===== src/rtl/reg_stack_file.sv =====
// Multi-ported general-purpose register file with an integrated return-address stack.
// Two combinational read ports, one write port, and push/pop of the PC with sticky error flags.
module reg_stack_file #(
  parameter int DATA_W      = 32,
  parameter int NUM_REGS    = 8,
  parameter int PC_W        = 8,
  parameter int STACK_DEPTH = 16,
  parameter int ZERO_REG    = 0,
  parameter int BYPASS      = 1
) (
  input  logic                               clk,
  input  logic                               reset,
  input  logic                               regwrite,
  input  logic [$clog2(NUM_REGS)-1:0]        ws,
  input  logic [DATA_W-1:0]                  wd,
  input  logic [$clog2(NUM_REGS)-1:0]        rs1,
  input  logic [$clog2(NUM_REGS)-1:0]        rs2,
  output logic [DATA_W-1:0]                  rd1,
  output logic [DATA_W-1:0]                  rd2,
  input  logic                               push,
  input  logic                               pop,
  input  logic [PC_W-1:0]                    push_pc,
  output logic [PC_W-1:0]                    pop_pc,
  output logic                               pop_valid,
  output logic [$clog2(STACK_DEPTH+1)-1:0]   sp,
  output logic                               stack_empty,
  output logic                               stack_full,
  output logic                               stack_ovf,
  output logic                               stack_unf
);

  localparam int AW  = $clog2(NUM_REGS);
  localparam int SPW = $clog2(STACK_DEPTH + 1);
  localparam int SAW = $clog2(STACK_DEPTH);
  localparam logic [SPW-1:0] SP_ONE  = SPW'(1);
  localparam logic [SPW-1:0] SP_ZERO = SPW'(0);
  localparam logic [SPW-1:0] SP_FULL = SPW'(STACK_DEPTH);

  logic [DATA_W-1:0] regs_r      [NUM_REGS];
  logic [PC_W-1:0]   stack_mem_r [STACK_DEPTH];

  logic [SPW-1:0]  sp_r;
  logic [PC_W-1:0] pop_pc_r;
  logic            pop_valid_r;
  logic            ovf_r;
  logic            unf_r;

  logic [SPW-1:0]  sp_dec_s;
  logic [SAW-1:0]  top_idx_s;
  logic [SAW-1:0]  push_idx_s;
  logic            empty_s;
  logic            full_s;

  logic            stk_we_s;
  logic [SAW-1:0]  stk_widx_s;
  logic [SPW-1:0]  sp_next_s;
  logic [PC_W-1:0] pop_pc_next_s;
  logic            pop_valid_next_s;
  logic            ovf_next_s;
  logic            unf_next_s;
  logic            reg_we_s;

  assign sp_dec_s   = sp_r - SP_ONE;
  assign top_idx_s  = sp_dec_s[SAW-1:0];
  assign push_idx_s = sp_r[SAW-1:0];
  assign empty_s    = (sp_r == SP_ZERO);
  assign full_s     = (sp_r == SP_FULL);

  assign sp          = sp_r;
  assign stack_empty = empty_s;
  assign stack_full  = full_s;
  assign pop_pc      = pop_pc_r;
  assign pop_valid   = pop_valid_r;
  assign stack_ovf   = ovf_r;
  assign stack_unf   = unf_r;

  // Writes to r0 are dropped when it is hardwired to zero.
  assign reg_we_s = regwrite && !((ZERO_REG != 0) && (ws == '0));

  // Read port 1: hardwired zero, then same-cycle forwarding, then the array.
  always_comb begin
    rd1 = regs_r[rs1];
    if ((ZERO_REG != 0) && (rs1 == '0)) begin
      rd1 = '0;
    end else if ((BYPASS != 0) && regwrite && (ws == rs1)) begin
      rd1 = wd;
    end else begin
      rd1 = regs_r[rs1];
    end
  end

  // Read port 2: same priority as port 1.
  always_comb begin
    rd2 = regs_r[rs2];
    if ((ZERO_REG != 0) && (rs2 == '0)) begin
      rd2 = '0;
    end else if ((BYPASS != 0) && regwrite && (ws == rs2)) begin
      rd2 = wd;
    end else begin
      rd2 = regs_r[rs2];
    end
  end

  // Return-stack action decode; push+pop on a non-empty stack replaces the top in place.
  always_comb begin
    stk_we_s         = 1'b0;
    stk_widx_s       = push_idx_s;
    sp_next_s        = sp_r;
    pop_pc_next_s    = pop_pc_r;
    pop_valid_next_s = 1'b0;
    ovf_next_s       = ovf_r;
    unf_next_s       = unf_r;
    case ({push, pop})
      2'b10: begin
        if (full_s) begin
          ovf_next_s = 1'b1;
        end else begin
          stk_we_s  = 1'b1;
          sp_next_s = sp_r + SP_ONE;
        end
      end
      2'b01: begin
        if (empty_s) begin
          unf_next_s = 1'b1;
        end else begin
          pop_pc_next_s    = stack_mem_r[top_idx_s];
          pop_valid_next_s = 1'b1;
          sp_next_s        = sp_dec_s;
        end
      end
      2'b11: begin
        pop_valid_next_s = 1'b1;
        if (empty_s) begin
          pop_pc_next_s = push_pc;
        end else begin
          pop_pc_next_s = stack_mem_r[top_idx_s];
          stk_we_s      = 1'b1;
          stk_widx_s    = top_idx_s;
        end
      end
      default: begin
        pop_valid_next_s = 1'b0;
      end
    endcase
  end

  // General-purpose register array.
  always_ff @(posedge clk) begin
    if (reset) begin
      for (int i = 0; i < NUM_REGS; i++) begin
        regs_r[i] <= '0;
      end
    end else if (reg_we_s) begin
      regs_r[ws] <= wd;
    end
  end

  // Stack memory needs no clearing; reset only blocks the write.
  always_ff @(posedge clk) begin
    if (stk_we_s && !reset) begin
      stack_mem_r[stk_widx_s] <= push_pc;
    end
  end

  // Stack pointer, popped address and sticky error flags.
  always_ff @(posedge clk) begin
    if (reset) begin
      sp_r        <= SP_ZERO;
      pop_pc_r    <= '0;
      pop_valid_r <= 1'b0;
      ovf_r       <= 1'b0;
      unf_r       <= 1'b0;
    end else begin
      sp_r        <= sp_next_s;
      pop_pc_r    <= pop_pc_next_s;
      pop_valid_r <= pop_valid_next_s;
      ovf_r       <= ovf_next_s;
      unf_r       <= unf_next_s;
    end
  end

endmodule


===== config.mk =====
export PLATFORM = ihp-sg13g2
export DESIGN_NAME = reg_stack_file
export DESIGN_NICKNAME = d
export VERILOG_FILES = /design/src/rtl/reg_stack_file.sv
export SDC_FILE = /design/constraint.sdc
export NUM_CORES = 1
export LEC_CHECK = 0
export BUFFER_PORTS_ARGS = -buffer_cell sg13g2_buf_2
export CAP_MARGIN = 10
export CORE_UTILIZATION = 35
export DETAILED_ROUTE_END_ITERATION = 16
export HOLD_SLACK_MARGIN = 0.08
export MAX_ROUTING_LAYER = Metal4
export RECOVER_POWER = 25
export SYNTH_ARGS = -nofsm -noshare
export SYNTH_HDL_FRONTEND = slang
export SYNTH_SLANG_ARGS = --single-unit
export TNS_END_PERCENT = 10

===== constraint.sdc =====
create_clock -name clk -period 1.9 [get_ports clk]
set_clock_uncertainty 0.05 [all_clocks]
set_input_delay 0.38 -clock clk [delete_from_list [all_inputs] [get_ports clk]]
set_output_delay 0.38 -clock clk [all_outputs]
set_load 0.01 [all_outputs]

After elaboration in Yosys (flattened, before gate mapping)
Memory sizes are Yosys's and may differ from the RTL's. Cells that the tools add are included. Widths: inputs -> output; s select.

Bits in registers: 16. Output and inout port bits: 82. Input port bits: 54. Memories kept: 2. Word-level logic and storage cells: 53. RAM bits: 384.

Memories: regs_r (words 8, width 32, read ports 2, clocked after Yosys merged registers in 0, write ports 8, RTL line 39) `logic [DATA_W-1:0] regs_r [NUM_REGS];`; stack_mem_r (words 16, width 8, read ports 1, clocked after Yosys merged registers in 0, write ports 1, RTL line 40) `logic [PC_W-1:0] stack_mem_r [STACK_DEPTH];`.

Eq/ne operators: 8. Muxes and demuxes: 24. Add/sub/neg operators: 2. Reductions and logical operators: 12.

Operators by type and width (count): $mux 32 (3); $reduce_or 32->1 (1); $mux 8 (2); $pmux 8 s2 (1); $mux 1 (10); $mux 5 (2); $pmux 5 s2 (1); $mux 4 (2); $eq 3x3->1 (2); $reduce_and 2->1 (3); $add 5x1->5 const B (1); $eq 5x5->1 const B (1); $logic_not 5->1 (1); $sub 5x1->5 const B (1); $eq 2x2->1 const B (2); $ne 2x2->1 const B (2); $pmux 1 s2 (2); $reduce_bool 2->1 (2); $logic_and 1x1->1 (3); $mux 3 (1); $reduce_and 3->1 (1); $eq 2x1->1 const B (1); $logic_not 1->1 (1).

Longest topological paths before layout
Word-level depth: 6. Gate-level depth with buffers: 11. Depth with buffers taken out: 6.

Least setup slack after synthesis
OpenSTA, ideal clock, no wires.

Path kind: input to output. Start: input port rs2[0]. End: output port rd2[20]. Path buffers: 2. Arrival time: 1.273 ns. Required time: 1.470 ns. Stages: 6. Setup slack: 0.197 ns. Cells stage by stage: buf_2 -> buf_2 -> mux4_1 -> nor2b_1 -> a21oi_1 -> a21oi_1.

Cells in the longest elaborated chain, start to end: 3. Elaborated cells on any way between the ends: 4. Classes of those cells: eq/ne: 1; mux: 1; reduce/logical: 1; memory: 1.

Ends and longest elaborated chain: from (decl) (RTL line 17) `input logic [$clog2(NUM_REGS)-1:0] rs2,`; branches (longest 2 deep; another with $mem_v2 8x32); $mux 32 (*) (RTL line 97) `end else if ((BYPASS != 0) && regwrite && (ws == rs2)) begin`; to (decl) (RTL line 19) `output logic [DATA_W-1:0] rd2,`.

Every way passes the cells marked *.

Worst setup path after layout
Start: input port rs1[2]. End: output port rd1[27].

Cells in the longest elaborated chain, start to end: 3. Elaborated cells on any way between the ends: 4. Classes of those cells: eq/ne: 1; mux: 1; reduce/logical: 1; memory: 1.

Ends and longest elaborated chain: from (decl) (RTL line 16) `input logic [$clog2(NUM_REGS)-1:0] rs1,`; branches (longest 2 deep; another with $mem_v2 8x32); $mux 32 (*) (RTL line 85) `end else if ((BYPASS != 0) && regwrite && (ws == rs1)) begin`; to (decl) (RTL line 18) `output logic [DATA_W-1:0] rd1,`.

Marks and branches as above.

==> impl_metrics.csv <==
group,metric,value,unit
critical_path,crit_fanout,8,
sta,setup_viol,0,
sta,fin_tns_setup,0,ns
floorplanning,die-area,142000,um^2
pwr,total_power,0.0225,W
logic_synthesis,synth_comb_area_leader,"multiplexers",
sta,final_max_slew_viol_count,0,
sta,finalCritPeriodShare,97.4,%
logic_synthesis,synth_seq_cells,400,
logic_synthesis,synth.top_cells.by_area,"dfrbpq_1 (48%), mux4_1 (12%), nand2_1 (9.7%)",
clock_tree,cts_tree,"built",
global_route,antenna_found_initial,1,
drt,antenna_left,0,
layout,nets,3026,
logic_synthesis,netlist.area_leader.share,48.0,%
floorplanning,fp-row-count,89,
placement,gp_congestion,0.634,
logic_synthesis,synth_area,40800,um^2
drt,drc,0,
layout,final_area,49000,um^2
critical_path,start_kind,"input pin",
layout,layout-drive-gt1-share,10.5,%
logic_synthesis,synth.distinct_cells,40,
critical_path,path_cells,"buf_2 > buf_8 > buf_4 > mux4_1 > nor2b_1 > a21oi_1 > a21oi_1 > buf_2",
drt,vias,17300,
sta,relSlewSlack,78.7,%
clock_tree,htree_num_levels,3,
logic_synthesis,yosys.area_share.simple,15.3,%
global_route,grt_pass1_vias,18064,
logic_synthesis,synth_warnings,1,
floorplanning,initial_core_util,35.6,%
placement,io_buffers,135,
clock_tree,worstSkewPairLatency,0.30,ns
min_path,worstHoldPathCells,2,
placement,dpl-instance-area,46200,um^2
critical_path,path_buf_inv,4,
logic_synthesis,synth.mux.area_fraction,18.4,%
floorplanning,core_area,115000,um^2
global_route,track_usage,10.7,%
placement,dp_hpwl,66.8,mm
clock_tree,path_clk_slew,0.03,ns
pwr,power_leakage,4380,nW
critical_path,endpoint_kind,"output port",
layout,final_core_util,42.7,%
pwr,power.density,460,nW/um^2
sta,fin_crit,1.85,ns
clock_tree,ctsLongestPathBuffers,3,
drt,routed_wirelength,86.2,mm
critical_path,worstRegToRegCells,6,
drt,wire_per_inst,29.0,um
run,max-cap-violations,0,
logic_synthesis,synth_compound_area_share,11.6,%
drt,avgViaCountPerCell,5.81,
clock_tree,postCtsSetupBuffers,0,
floorplanning,fp.dieW,377,um
min_path,hold_class,"flop to flop",
pwr,vdd_ir_drop_max,0.0354,V
critical_path,cpLargestDelayFamily,"buffers and inverters",
global_route,grt_max_degree,9,
floorplanning,die_y,377,um
critical_path,cp.arrival,1.42,ns
logic_synthesis,syn_inst,2260,
global_route,grt_pass1_wl,130,mm
critical_path,crit_path_max_incr_delay,0.25,ns
drt,drtIter0Drc,814,
clock_tree,cts_sinks,400,
clock_tree,cts_buffers,59,
logic_synthesis,yosys.area.top_type,"dfrbpq_1",
critical_path,required,1.47,ns
logic_synthesis,synth_area_per_cell,18.1,um^2
critical_path,crit_slowest_cell,"mux4_1",
logic_synthesis,synth-xor-area-share,0.498,%
layout,syn2layout_area_growth,20.0,%
sta,worstMarginPinSlew,0.535,ns
clock_tree,root_buffer,"buf_16",
sta,fmax,540,MHz
drt,drt_first_pass_iters,6,
global_route,overflow,0,
critical_path,worst-path-stages,8,
sta,grt_setup_unrepaired,"yes",
sta,hold_viol,0,
floorplanning,ioPinCount,136,
logic_synthesis,yosysSeqAreaShare,48.0,%
status,outcome,"finished clean",
clock_tree,cts_hold_buffers,0,
floorplanning,taps,0,
critical_path,crit_type,"input pin to output port",
sta,drv_fanout,0,
-- registers in the layout, summed over array words and instances (netlist names) --
signal,count
regs_r,256
stack_mem_r,128
sp,5
stack_ovf,1
stack_unf,1
pop_pc,8
pop_valid,1
-- per-stage QoR --
stage	hold WS, ns	setup WS (ns)	cells
CTS	0.206	0.00420	2976
floorplan	0.231	0.197	2659
global placement	0.224	-0.0918	2911
finish	0.234	0.0493	2977
detailed placement	0.230	-0.0950	2911
global route	0.194	-0.0233	2977
-- cells by family after synthesis --
kind of cell / after synthesis
XOR/XNOR: 14
multiplexers: 269
buffers and inverters: 269
AND/OR/NAND/NOR: 803
flip-flops: 400
other: 1
AO/OA/AOI/OAI: 504
-- cell usage in the layout, fill, tap and decap left out, drive strengths merged --
cell / Yosys / layout
a21o: 10 / 10
a21oi: 168 / 168
a221oi: 14 / 14
a22oi: 17 / 17
and2: 7 / 7
and3: 5 / 5
and4: 1 / 1
antennanp: 0 / 1
buf: 253 / 570
dfrbpq: 400 / 400
inv: 16 / 16
mux2: 138 / 138
mux4: 131 / 131
nand2: 550 / 550
nand2b: 18 / 18
nand3: 8 / 8
nand3b: 2 / 2
nand4: 4 / 4
nor2: 98 / 98
nor2b: 78 / 78
nor3: 20 / 20
nor4: 7 / 7
o21ai: 295 / 295
or2: 2 / 2
or3: 3 / 3
tiehi: 1 / 400
xnor2: 12 / 12
xor2: 2 / 2
-- worst min-delay path: cells and delay by family, from the launching register on --
kind             cells  cell delay [ns]
flip-flops           1             0.18
AO/OA/AOI/OAI        1             0.05
AND/OR/NAND/NOR      1             0.03
-- path summary, 6_finish.rpt --
kind / start / end / slack, ns
worst max-delay path: rs1[2] / rd1[27] / 0.05
worst min-delay path: stack_unf$_SDFFE_PP0P_ / stack_unf$_SDFFE_PP0P_ / 0.23
worst max register to register: sp[1]$_SDFFE_PP0P_ / stack_mem_r[1][0]$_DFFE_PP_ / 0.16
worst min register to register: stack_unf$_SDFFE_PP0P_ / stack_unf$_SDFFE_PP0P_ / 0.23
-- power by group --
group	total, W	switching, W	internal (W)
combinational	0.00239	0.00121	0.00118
clock	0.00756	0.00259	0.00497
sequential	0.0126	0.000253	0.0123
-- metal layers --
metal	global-route usage (%)	wire [um]	share of wire, %	vias up
Metal1	-	-	-	9298
Metal2	18.3	44200	51	7756
Metal3	13.3	40500	47	246
Metal4	0.0118	1490	1.7	0
Metal5	-	0	0	-
-- Yosys cell counts, drive strengths merged --
library cell and instances:
xor2 2, nand2 550, a21oi 168, or3 3, o21ai 295, mux4 131
nand3 8, and2 7, and3 5, tiehi 1, nor4 7, xnor2 12
nor2 98, nor2b 78, a221oi 14, buf 253, a22oi 17, or2 2
inv 16, nand4 4, mux2 138, nor3 20, nand3b 2, dfrbpq 400
nand2b 18, a21o 10, and4 1
-- repair_timing --
action / 4_1_cts / 5_1_grt
resized for setup: 2 / 16
setup endpoints to repair: 5 / 45
pin swaps: 0 / 1
cloned: 0 / 0
-- cell type report --
| cell class | count | area [um^2] |
|---|---|---|
| fillers | 6849 | 65800 |
| multi-input cells | 1590 | 18700 |
| tie cells | 400 | 2900 |
| inverters | 16 | 90.7 |
| flip-flops and latches | 400 | 19600 |
| clock buffers | 65 | 2950 |
| repair buffers | 505 | 4820 |
| diodes | 1 | 5.44 |
No activity file was read; power rests on OpenSTA's default activity.
